`config.mk`:
```
export PLATFORM = asap7
export DESIGN_NAME = cmd_cfg_wd
export DESIGN_NICKNAME = d
export VERILOG_FILES = /design/src/rtl/cmd_cfg_wd.sv
export SDC_FILE = /design/constraint.sdc
export NUM_CORES = 1
export LEC_CHECK = 0
export BUFFER_PORTS_ARGS = -buffer_cell BUFx2_ASAP7_75t_R
export CORE_MARGIN = 0.5
export CORE_UTILIZATION = 25
export CORNER = BC
export CTS_BUF_LIST = BUFx8_ASAP7_75t_R BUFx16f_ASAP7_75t_R
export DETAILED_ROUTE_END_ITERATION = 12
export PLACE_DENSITY = 0.47
export SLEW_MARGIN = 10
export SYNTH_ARGS = -nofsm -noshare
export SYNTH_HDL_FRONTEND = slang
export SYNTH_SLANG_ARGS = --single-unit
```
`constraint.sdc`:
```
# times in ps, capacitances in fF
create_clock -name clk -period 672 [get_ports clk]
set_clock_uncertainty 5 [all_clocks]
set_input_delay 168 -clock clk [delete_from_list [all_inputs] [get_ports clk]]
set_output_delay 168 -clock clk [all_outputs]
set_load 2 [all_outputs]
```
`src/rtl/cmd_cfg_wd.sv`:
```
// Command configuration unit for the copter. Decodes opcodes handed over by
// the UART wrapper, updates the flight setpoints, runs the battery conversion
// and inertial calibration sequences, returns a response byte and lands the
// craft if the command link goes quiet for too long.
//
// Handshakes: clr_cmd_rdy is combinational and high only while the FSM is
// IDLE and cmd_rdy is high, so the wrapper drops cmd_rdy on that same edge.
// send_resp, strt_cnv and strt_cal are registered single-cycle pulses. After
// send_resp the FSM sits in WAIT_TX until resp_sent, and no command is
// consumed there.
module cmd_cfg_wd #(
   parameter int TMR_W = 26,
   parameter int SP_W  = 16,
   parameter int THR_W = 9,
   parameter int WD_W  = 24
) (
   input  logic             clk,
   input  logic             rst,
   input  logic             cmd_rdy,
   input  logic [7:0]       cmd,
   input  logic [15:0]      data,
   output logic             clr_cmd_rdy,
   output logic [7:0]       resp,
   output logic             send_resp,
   input  logic             resp_sent,
   input  logic [7:0]       batt,
   output logic             strt_cnv,
   input  logic             cnv_cmplt,
   output logic             strt_cal,
   output logic             inertial_cal,
   input  logic             cal_done,
   output logic             motors_off,
   output logic [SP_W-1:0]  d_ptch,
   output logic [SP_W-1:0]  d_roll,
   output logic [SP_W-1:0]  d_yaw,
   output logic [THR_W-1:0] thrst,
   output logic             wd_trip
);

   localparam logic [7:0] REQ_BATT  = 8'h01;
   localparam logic [7:0] SET_PTCH  = 8'h02;
   localparam logic [7:0] SET_ROLL  = 8'h03;
   localparam logic [7:0] SET_YAW   = 8'h04;
   localparam logic [7:0] SET_THRST = 8'h05;
   localparam logic [7:0] CALIBRATE = 8'h06;
   localparam logic [7:0] EMER_LAND = 8'h07;
   localparam logic [7:0] MTRS_OFF  = 8'h08;
   localparam logic [7:0] ACK       = 8'hA5;
   localparam logic [7:0] NACK      = 8'hEE;

   localparam logic [TMR_W-1:0] TMR_MAX = '1;
   localparam logic [TMR_W-1:0] TMR_ONE = 1;
   localparam logic [WD_W-1:0]  WD_MAX  = '1;
   localparam logic [WD_W-1:0]  WD_PRE  = {{(WD_W-1){1'b1}}, 1'b0};
   localparam logic [WD_W-1:0]  WD_ONE  = 1;

   typedef enum logic [2:0] {
      IDLE    = 3'd0,
      BATT    = 3'd1,
      SPIN    = 3'd2,
      CAL     = 3'd3,
      WAIT_TX = 3'd4
   } state_t;

   state_t           state;
   logic [TMR_W-1:0] tmr;
   logic [WD_W-1:0]  wd_cnt;
   logic             accept;
   logic             wd_run;
   logic             wd_hit;

   // A command is taken only from IDLE; accepting it clears the watchdog.
   assign accept      = (state == IDLE) && cmd_rdy;
   assign clr_cmd_rdy = accept;

   // The watchdog only ages while waiting on the link with motors running;
   // the trip fires on the edge where the counter lands on all-ones and keeps
   // the setpoints pinned at zero while it stays saturated.
   assign wd_run = !motors_off && !accept && ((state == IDLE) || (state == WAIT_TX));
   assign wd_hit = wd_run && (wd_cnt >= WD_PRE);

   // Link-loss watchdog counter: cleared by commands and while motors are off.
   always_ff @(posedge clk or posedge rst) begin
      if (rst) begin
         wd_cnt <= '0;
      end else if (motors_off || accept) begin
         wd_cnt <= '0;
      end else if (wd_run && (wd_cnt != WD_MAX)) begin
         wd_cnt <= wd_cnt + WD_ONE;
      end
   end

   // Command FSM with registered setpoints, response and sequencing pulses.
   always_ff @(posedge clk or posedge rst) begin
      if (rst) begin
         state        <= IDLE;
         tmr          <= '0;
         resp         <= 8'h00;
         send_resp    <= 1'b0;
         strt_cnv     <= 1'b0;
         strt_cal     <= 1'b0;
         inertial_cal <= 1'b0;
         motors_off   <= 1'b1;
         d_ptch       <= '0;
         d_roll       <= '0;
         d_yaw        <= '0;
         thrst        <= '0;
         wd_trip      <= 1'b0;
      end else begin
         send_resp <= 1'b0;
         strt_cnv  <= 1'b0;
         strt_cal  <= 1'b0;
         if (wd_hit) begin
            d_ptch  <= '0;
            d_roll  <= '0;
            d_yaw   <= '0;
            thrst   <= '0;
            wd_trip <= 1'b1;
         end
         case (state)
            IDLE: begin
               if (cmd_rdy) begin
                  wd_trip <= 1'b0;
                  case (cmd)
                     REQ_BATT: begin
                        strt_cnv <= 1'b1;
                        state    <= BATT;
                     end
                     CALIBRATE: begin
                        motors_off   <= 1'b0;
                        inertial_cal <= 1'b1;
                        tmr          <= '0;
                        state        <= SPIN;
                     end
                     SET_PTCH, SET_ROLL, SET_YAW, SET_THRST, EMER_LAND, MTRS_OFF: begin
                        if (cmd == SET_PTCH)  d_ptch <= data[SP_W-1:0];
                        if (cmd == SET_ROLL)  d_roll <= data[SP_W-1:0];
                        if (cmd == SET_YAW)   d_yaw  <= data[SP_W-1:0];
                        if (cmd == SET_THRST) thrst  <= data[THR_W-1:0];
                        if (cmd == EMER_LAND) begin
                           d_ptch <= '0;
                           d_roll <= '0;
                           d_yaw  <= '0;
                           thrst  <= '0;
                        end
                        if (cmd == MTRS_OFF) motors_off <= 1'b1;
                        resp      <= ACK;
                        send_resp <= 1'b1;
                        state     <= WAIT_TX;
                     end
                     default: begin
                        resp      <= NACK;
                        send_resp <= 1'b1;
                        state     <= WAIT_TX;
                     end
                  endcase
               end
            end
            BATT: begin
               if (cnv_cmplt) begin
                  resp      <= batt;
                  send_resp <= 1'b1;
                  state     <= WAIT_TX;
               end
            end
            SPIN: begin
               if (tmr == TMR_MAX) begin
                  strt_cal <= 1'b1;
                  state    <= CAL;
               end else begin
                  tmr <= tmr + TMR_ONE;
               end
            end
            CAL: begin
               if (cal_done) begin
                  inertial_cal <= 1'b0;
                  resp         <= ACK;
                  send_resp    <= 1'b1;
                  state        <= WAIT_TX;
               end
            end
            WAIT_TX: begin
               if (resp_sent) state <= IDLE;
            end
            default: state <= IDLE;
         endcase
      end
   end

endmodule

```
---- Word level (Yosys, flattened, before mapping) ----
Index checks and enable logic that the tools add are counted.
storage, ports and cells
  bits in registers ....................... 124
  output and inout bits ................... 72
cells by class
  add/subtract/negate cells ............... 2
  eq/ne operators ......................... 23
  magnitude comparators ................... 1
  mux-type cells .......................... 61
  reductions and logical operators ........ 22
operators with widths
  operator                                                                count
  16-bit 2-to-1 mux                                                       18
  26-bit 2-to-1 mux                                                       3
  9-bit 2-to-1 mux                                                        6
  26-bit case mux with 2 select lines                                     1
  24-bit 2-to-1 mux                                                       2
  8-bit by 3-bit equality test with 1-bit output (second input constant)  4
  26-bit by 1-bit adder with 26-bit output (second input constant)        1
  26-bit equality test (second input constant)                            1
  24-bit by 1-bit adder with 24-bit output (second input constant)        1
  24-bit greater-or-equal comparator (second input constant)              1
  8-bit 2-to-1 mux                                                        3
  24-bit != test (second input constant)                                  1
  8-bit case mux with 3 select lines                                      1
  8-bit by 2-bit equality test with 1-bit output (second input constant)  2
  1-bit 2-to-1 mux                                                        16
  2-bit != test (second input constant)                                   8
  8-bit case mux with 2 select lines                                      1
  3-bit 2-to-1 mux                                                        5
  3-bit case mux with 5 select lines                                      1
  4-bit AND reduction                                                     3
  5-bit AND reduction                                                     2
  8-bit by 1-bit equality test with 1-bit output (second input constant)  1
  8-bit by 4-bit equality test with 1-bit output (second input constant)  1
  2-bit nonzero test                                                      4
  other kinds (14)                                                        22

---- Depth between registers and ports, before layout ----
Gate-level depths: netlist of the first run.
  word-level depth ........................ 12
  depth in mapped cells ................... 10

---- Worst setup path before layout of the first run ----
Ideal clock, no wire load.
  kind .................................... input -> output
  from .................................... input cmd_rdy
  to ...................................... output clr_cmd_rdy
  stages on the path ...................... 4
  data required time ...................... 499.0 ps
  data arrival time ....................... 229.4 ps
  path slack .............................. 269.6 ps
  path through ............................ INVx1 -> OR3x1 -> BUFx6f -> INVx6
between the ends
  cells in the longest elaborated chain, start to end .. 1
ends and longest elaborated chain
  item               RTL line  source
  from (decl)        19        input logic cmd_rdy,
  1-bit logical AND  73        assign accept = (state == IDLE) && cmd_rdy;
  to (decl)          22        output logic clr_cmd_rdy,
Every way passes these cells.

---- Worst setup path in the final report of the first run ----
Same ends and word-level chain as after synthesis.

==> results of run 1 <==
-- layout by cell type, fill, tap and decap left out, types with 2 or more instances in the layout --
master / count
AND2x2_ASAP7_75t_R: 25
AND3x1_ASAP7_75t_R: 29
AND4x1_ASAP7_75t_R: 22
AND5x1_ASAP7_75t_R: 3
AO21x1_ASAP7_75t_R: 38
AO31x2_ASAP7_75t_R: 11
AO32x1_ASAP7_75t_R: 11
AOI211x1_ASAP7_75t_R: 13
AOI21x1_ASAP7_75t_R: 7
AOI22x1_ASAP7_75t_R: 3
BUFx16f_ASAP7_75t_R: 16
BUFx2_ASAP7_75t_R: 109
BUFx8_ASAP7_75t_R: 3
DFFASRHQNx1_ASAP7_75t_R: 124
INVx1_ASAP7_75t_R: 118
INVx2_ASAP7_75t_R: 6
INVx3_ASAP7_75t_R: 4
INVx4_ASAP7_75t_R: 3
NAND2x1_ASAP7_75t_R: 13
NAND2x2_ASAP7_75t_R: 2
NAND3x1_ASAP7_75t_R: 2
NOR2x1_ASAP7_75t_R: 33
NOR3x1_ASAP7_75t_R: 6
OA211x2_ASAP7_75t_R: 35
OA21x2_ASAP7_75t_R: 54
OA22x2_ASAP7_75t_R: 3
OA31x2_ASAP7_75t_R: 4
OAI21x1_ASAP7_75t_R: 49
OR2x2_ASAP7_75t_R: 20
OR3x1_ASAP7_75t_R: 50
OR4x1_ASAP7_75t_R: 27
OR5x1_ASAP7_75t_R: 9
TIEHIx1_ASAP7_75t_R: 124
XOR2x2_ASAP7_75t_R: 3
-- registers in the layout, summed over array words and instances, names as in the netlist --
| register | cells |
|---|---|
| send_resp | 1 |
| state | 3 |
| resp | 8 |
| wd_trip | 1 |
| wd_cnt | 24 |
| thrst | 9 |
| d_ptch | 16 |
| tmr | 26 |
| d_yaw | 16 |
| strt_cnv | 1 |
| motors_off | 1 |
| strt_cal | 1 |
| d_roll | 16 |
| inertial_cal | 1 |
-- layer usage --
layer / global-route usage / up-vias / share of wire
M2: 0.165 / 4691 / 0.44
M3: 0.135 / 364 / 0.49
M7: 0 / - / 0
M5: 0.0153 / 0 / 0.021
M1: - / 2995 / -
M6: 0 / 0 / 0
M4: 0.0216 / 90 / 0.056
-- logic make-up after synthesis --
family	Yosys count	synth area share
xor gates and xnor gates	4	0.00593
and+or+nand+nor	243	0.214
other	1	0.000405
DFF	124	0.435
AOI/OAI and AO/OA	232	0.258
buffers and inverters	171	0.0869
-- path summary, 6_finish.rpt --
| check | start | end | slack, ps | depth (start not counted) |
|---|---|---|---|---|
| worst max register to register | state[1] | d_ptch[11] | 314 | 8 |
| max in group asynchronous | rst | thrst[7] | 442 | 3 |
| worst max-delay path | cmd_rdy | clr_cmd_rdy | 214 | 5 |
| worst min register to register | resp[5] | resp[5] | 35 | 1 |
| worst min-delay path | resp[5] | resp[5] | 35 | 1 |
| min in group asynchronous | rst | wd_cnt[11] | 117 | 2 |
-- layout make-up --
class                   instances  area, µm²  area share
clock inverters                13      0.904     0.00703
flip-flops and latches        124       47.0       0.365
tie cells                     124       5.42      0.0422
repair buffers                111       8.18      0.0636
inverters                     120       5.38      0.0418
clock buffers                  19       5.66      0.0440
well taps                     152       4.43      0.0345
multi-input cells             479       51.7       0.402
-- worst max-delay path: stages --
cell and delay [ps]:
BUFx2_ASAP7_75t_R 13, INVx1_ASAP7_75t_R 17, OR3x1_ASAP7_75t_R 48, INVx6_ASAP7_75t_R 15, BUFx2_ASAP7_75t_R 18
-- report_power, final --
| group | internal [mW] | switching [mW] |
|---|---|---|
| Clock | 0.248 | 0.143 |
| Sequential | 0.209 | 0.00981 |
| Combinational | 0.0284 | 0.0491 |
| Total | 0.486 | 0.202 |
-- through the flow --
stage               cells  cell area (µm²)   util  hold slack, ps
global route         1142              129  0.302            36.1
floorplan             898              113      -            32.9
finish               1142              129  0.302            35.0
detailed placement   1110              122  0.287            35.0
CTS                  1142              129  0.302            35.3
global placement     1110              122  0.287            34.5
==> summary.txt, run 1 <==
DETAILED ROUTING
--------------------------------------------------------------------------------------------------------
Number of remaining DRC errors                                                                         0
Number of vias in the routed layout                                                                 8140
Average wire length per cell after detail routing                                                2.36 µm
Vias per cell                                                                                       7.13
M2 wire length                                                                                   1.18 mm
Routed wire length                                                                               2.70 mm
Wire length on M3                                                                                1.31 mm
DR iter-0 viols                                                                                      201
Count of TritonRoute iterations in the first routing pass                                              4
M4 WL                                                                                             152 µm
Post-DRT Antenna Nets                                                                                  0

WORST SETUP PATH
--------------------------------------------------------------------------------------------------------
Signal arrival time at the worst endpoint                                                         285 ps
Category of the worst setup path launch point                                                 input port
Type of element capturing the critical path                                                 primary output
Critical path peak fanout                                                                              8
CP Class                                                                                          in2out
Worst Path Required                                                                               499 ps

GRT
--------------------------------------------------------------------------------------------------------
GRT Resource Usage Total                                                                          0.0688
Largest net degree at the start of global routing                                                     64
First-pass GRT wire length                                                                       4.11 mm
Vias in the first global route                                                                      7393
Overflow left after global routing                                                                     0

STA
--------------------------------------------------------------------------------------------------------
Highest attainable clock frequency                                                              2.18 GHz
Actual slew at the worst max-slew pin                                                             215 ps
Fraction of the cycle the final worst path needs                                                   0.682
Period minus WS final                                                                             458 ps
Fin Setup TNS                                                                                       0 ps
Setup repair after global routing missed its margin                                                   no
Tightest slew margin relative to the limit                                                         0.330
Slack of the critical path                                                                        214 ps
Final Max Slew Viols                                                                                   0
Setup Viol. Count Final                                                                                0
Hold Violations, Final                                                                                 0

PWR
--------------------------------------------------------------------------------------------------------
Areal power density over the cells                                                           5350 mW/mm²
Power after layout                                                                              0.688 mW
P_leak                                                                                           72.0 nW
Peak VDD IR                                                                                    0.00242 V

FLOORPLANNING
--------------------------------------------------------------------------------------------------------
Chip Height                                                                                      21.8 µm
Die X                                                                                            21.8 µm
Die Area                                                                                         475 µm²
Core area                                                                                        426 µm²
Initial standard-cell utilization of the core                                                      0.254
I/O pin count                                                                                        110
Number of standard-cell rows in the floorplan                                                         76

CLOCK TREE
--------------------------------------------------------------------------------------------------------
Clock tree sinks                                                                                     124
CTS root buf                                                                                BUFx8_ASAP7_75t_R
Post-CTS clock slew at the launch and capture registers of the worst setup and hold paths           9 ps
CTS H-tree lvls                                                                                        4
Number of CTS-inserted buffers                                                                        17
Hold-fix buffer count after cts                                                                        0
Clock latency at the later pin of the worst-skew pair                                              62 ps
Count of buffers added by post-CTS timing repair for setup                                             0
Max Buffers Root-to-Sink                                                                               2
CTS resizes                                                                                            0
Clock tree from TritonCTS                                                                          built

FINAL LAYOUT
--------------------------------------------------------------------------------------------------------
Count of antenna diodes in the layout                                                                  0
Proportion of layout cells with a drive suffix above 1                                             0.310
Number of nets in the final layout                                                                  1015
Number of fill cells                                                                                2044
Signed area change from the synthesized netlist to the final layout                                19.0%

SYNTH
--------------------------------------------------------------------------------------------------------
Number of cells produced by synthesis                                                                775
Cell area after technology mapping                                                               108 µm²
Number of register bits inferred by synthesis                                                        124
Top cell types by occurrence after synthesis                                                124 x DFFASRHQNx1_ASAP7_75t_R, 118 x INVx1_ASAP7_75t_R, 54 x OA21x2_ASAP7_75t_R
Syn avg cell area                                                                              0.139 µm²
Count of warnings emitted by yosys                                                                     1
Top-count cell post-synth                                                                   DFFASRHQNx1_ASAP7_75t_R
Top cell type's share of synthesized area                                                          0.435
Distinct cells, synth                                                                                 41
Post-synth top flop                                                                         DFFASRHQNx1_ASAP7_75t_R
Post-synthesis sequential area ratio                                                               0.435
Synth area leaders                                                                          DFFASRHQNx1_ASAP7_75t_R 43%, OAI21x1_ASAP7_75t_R 5.3%, OA21x2_ASAP7_75t_R 5.1%, INVx1_ASAP7_75t_R 4.8%, OR3x1_ASAP7_75t_R 4.0%
Area leader, netlist                                                                        DFFASRHQNx1_ASAP7_75t_R
Proportion of register bits with asynchronous set or reset after synthesis                          1.00

PLACEMENT
--------------------------------------------------------------------------------------------------------
HPWL after detailed placement                                                                    1.89 mm
RD Place Congestion                                                                                0.536
Count of port buffers added during placement                                                         109
Worst setup slack before clock tree synthesis                                                     215 ps

FLOW RUN
--------------------------------------------------------------------------------------------------------
Max-cap violation count                                                                                0

RUN STATUS
--------------------------------------------------------------------------------------------------------
Result of the run                                                                           finished clean

HOLD PATH
--------------------------------------------------------------------------------------------------------
Hold crit path type                                                                              reg2reg

Power figures use the tool's default switching activity.
==> inputs of run 2 (changes only) <==
==> constraint.sdc (replaced) <==
# times in ps, capacitances in fF
create_clock -name clk -period 448 [get_ports clk]
set_clock_uncertainty 5 [all_clocks]
set_input_delay 112 -clock clk [delete_from_list [all_inputs] [get_ports clk]]
set_output_delay 112 -clock clk [all_outputs]
set_load 2 [all_outputs]
==> run 2 against run 1 <==
Compared with the run above:
- sequential cell count is the same
- routed wire length is 0.33% lower
- critical path depth unchanged
- first-iteration DRC count rose by 18%
- die area is the same
- critical endpoint unchanged
==> summary.txt, run 2 (same netlist as run 1, synthesis figures left out) <==
RUN STATUS
--------------------------------------------------------------------------------------------------------
Result of the run                                                                           finished clean   unchanged

FLOORPLANNING
--------------------------------------------------------------------------------------------------------
Chip Height                                                                                      21.8 µm   unchanged
Initial standard-cell utilization of the core                                                      0.254   unchanged
I/O pin count                                                                                        110   unchanged
Die Area                                                                                         475 µm²   unchanged
Number of standard-cell rows in the floorplan                                                         76   unchanged
Die X                                                                                            21.8 µm   unchanged
Core area                                                                                        426 µm²   unchanged

FINAL LAYOUT
--------------------------------------------------------------------------------------------------------
Number of nets in the final layout                                                                  1021   was 1015
Post-route cell area                                                                             129 µm²   about the same
Count of antenna diodes in the layout                                                                  0   unchanged
Post-Layout Cell Count                                                                              1148   was 1142
Biggest regs                                                                                tmr (26), wd_cnt (24)   unchanged
Largest register FFs                                                                                  26   unchanged
Number of fill cells                                                                                2034   was 2044
Signed area change from the synthesized netlist to the final layout                                19.8%   was 19.0%
Most frequent cells in the layout                                                           124 x DFFASRHQNx1_ASAP7_75t_R, 124 x TIEHIx1_ASAP7_75t_R, 117 x INVx1_ASAP7_75t_R   was 124 x DFFASRHQNx1_ASAP7_75t_R, 124 x TIEHIx1_ASAP7_75t_R, 118 x INVx1_ASAP7_75t_R
Register with the most flip-flops                                                                    tmr   unchanged
Proportion of layout cells with a drive suffix above 1                                             0.315   was 0.310
Final design utilization                                                                           0.304   was 0.302

STA
--------------------------------------------------------------------------------------------------------
Period minus WS final                                                                             355 ps
Tightest slew margin relative to the limit                                                         0.528   was 0.330
Hold Violations, Final                                                                                 0   unchanged
Highest attainable clock frequency                                                              2.82 GHz
Fin Setup TNS                                                                                       0 ps   unchanged
Final Max Slew Viols                                                                                   0   unchanged
Fraction of the cycle the final worst path needs                                                   0.791
Post-Route Hold Slack                                                                            34.7 ps   was 35.0 ps
Actual slew at the worst max-slew pin                                                             151 ps   was 215 ps
Setup repair after global routing missed its margin                                                   no   unchanged
Slack of the critical path                                                                       93.4 ps   was 214 ps
Setup Viol. Count Final                                                                                0   unchanged

DETAILED ROUTING
--------------------------------------------------------------------------------------------------------
Routed wire length                                                                               2.69 mm   was 2.70 mm
Count of TritonRoute iterations in the first routing pass                                              4   unchanged
Post-DRT Antenna Nets                                                                                  0   unchanged
Number of vias in the routed layout                                                                 8080   was 8140
Wire length on M3                                                                                1.31 mm   about the same
Average wire length per cell after detail routing                                                2.34 µm   was 2.36 µm
DR iter-0 viols                                                                                      238   was 201
M2 wire length                                                                                   1.15 mm   was 1.18 mm
M4 WL                                                                                             165 µm   was 152 µm
Vias per cell                                                                                       7.04   was 7.13
Number of remaining DRC errors                                                                         0   unchanged

PLACEMENT
--------------------------------------------------------------------------------------------------------
Count of port buffers added during placement                                                         109   unchanged
Worst setup slack before clock tree synthesis                                                    86.4 ps   was 215 ps
HPWL after detailed placement                                                                    1.92 mm   was 1.89 mm
RD Place Congestion                                                                                0.547   was 0.536
Number of placed instances with taps included                                                       1116   was 1110
Cell area reported after detailed placement                                                      123 µm²   was 122 µm²

WORST SETUP PATH
--------------------------------------------------------------------------------------------------------
Category of the worst setup path launch point                                                   register   was input port
CP max-delay cell                                                                           OR3x1_ASAP7_75t_R   unchanged
Type of element capturing the critical path                                                 primary output   unchanged
Max incr delay on CP                                                                               48 ps   about the same
Worst Path Required                                                                               331 ps   was 499 ps
Cell breakdown of the critical path                                                         BUFx3 -> NAND2x2 -> OR3x1 -> INVx6 -> BUFx2   was BUFx2 -> INVx1 -> OR3x1 -> INVx6 -> BUFx2
CP Class                                                                                         reg2out   was in2out
Critical path peak fanout                                                                             18   was 8
Signal arrival time at the worst endpoint                                                         238 ps   was 285 ps

PWR
--------------------------------------------------------------------------------------------------------
Peak VDD IR                                                                                    0.00274 V   was 0.00242 V
Power after layout                                                                               1.05 mW   was 0.688 mW
P_leak                                                                                           73.0 nW   was 72.0 nW
Areal power density over the cells                                                           8110 mW/mm²   was 5350 mW/mm²

GRT
--------------------------------------------------------------------------------------------------------
GRT Resource Usage Total                                                                          0.0697   was 0.0688
First-pass GRT wire length                                                                       4.16 mm   was 4.11 mm
Vias in the first global route                                                                      7495   was 7393
Overflow left after global routing                                                                     0   unchanged
Largest net degree at the start of global routing                                                     58   was 64

CLOCK TREE
--------------------------------------------------------------------------------------------------------
Clock tree from TritonCTS                                                                          built   unchanged
CTS root buf                                                                                BUFx8_ASAP7_75t_R   unchanged
CTS resizes                                                                                            0   unchanged
Hold-fix buffer count after cts                                                                        0   unchanged
Post-CTS clock slew at the launch and capture registers of the worst setup and hold paths          10 ps   was 9 ps
Max Buffers Root-to-Sink                                                                               2   unchanged
CTS H-tree lvls                                                                                        4   unchanged
Clock latency at the later pin of the worst-skew pair                                              61 ps   was 62 ps
Number of CTS-inserted buffers                                                                        17   unchanged
Clock tree sinks                                                                                     124   unchanged
Count of buffers added by post-CTS timing repair for setup                                             0   unchanged

FLOW RUN
--------------------------------------------------------------------------------------------------------
Max-cap violation count                                                                                0   unchanged

HOLD PATH
--------------------------------------------------------------------------------------------------------
Hold crit path type                                                                              reg2reg   unchanged

[run 2: cell count changes in the layout (fill, tap and decap cells not counted), sizes merged]
cell / delta
BUF: +8
INV: -2
[run 2: cell type report]
cell class                 instances  area [µm²]  share of cell area
clock buffer                      21        6.01              0.0464
clock inverter                    11       0.802             0.00619
tie                              124        5.42              0.0419
sequential                       124        47.0               0.363
timing repair buffer             117        8.76              0.0677
multi-input combinational        479        51.7               0.399
tap                              152        4.43              0.0342
inverter                         120        5.38              0.0416
[run 2: layer usage]
metal,vias to the layer above,global-route usage,share of wire
M5,0,0.0175,0.025
M1,3007,-,-
M6,0,0,0
M2,4626,0.168,0.43
M4,97,0.0237,0.061
M3,350,0.133,0.49
M7,-,0,0
[run 2: worst paths after layout]
| path | from | end | slack [ps] | cells after the start |
|---|---|---|---|---|
| setup / recovery | state[1] | clr_cmd_rdy | 93 | 5 |
| hold / removal | resp[7] | resp[7] | 35 | 1 |
| setup reg to reg | state[1] | d_ptch[9] | 134 | 9 |
| hold reg to reg | resp[7] | resp[7] | 35 | 1 |
| max in group asynchronous | rst | d_yaw[10] | 292 | 3 |
| min in group asynchronous | rst | wd_cnt[8] | 59 | 2 |
[run 2: where the power goes]
group | leakage, nW | internal [mW] | switching (mW)
registers | 14.0 | 0.314 | 0.0149
logic | 52.5 | 0.0431 | 0.0738
clock network | 6.52 | 0.391 | 0.213
total | 73.0 | 0.748 | 0.302
[run 2: worst max-delay path: cells and delay by family (launching register included)]
kind	cells	cell delay [ps]
AND/OR/NAND/NOR	2	74
buffers and inverters	3	60
flip-flops	1	38
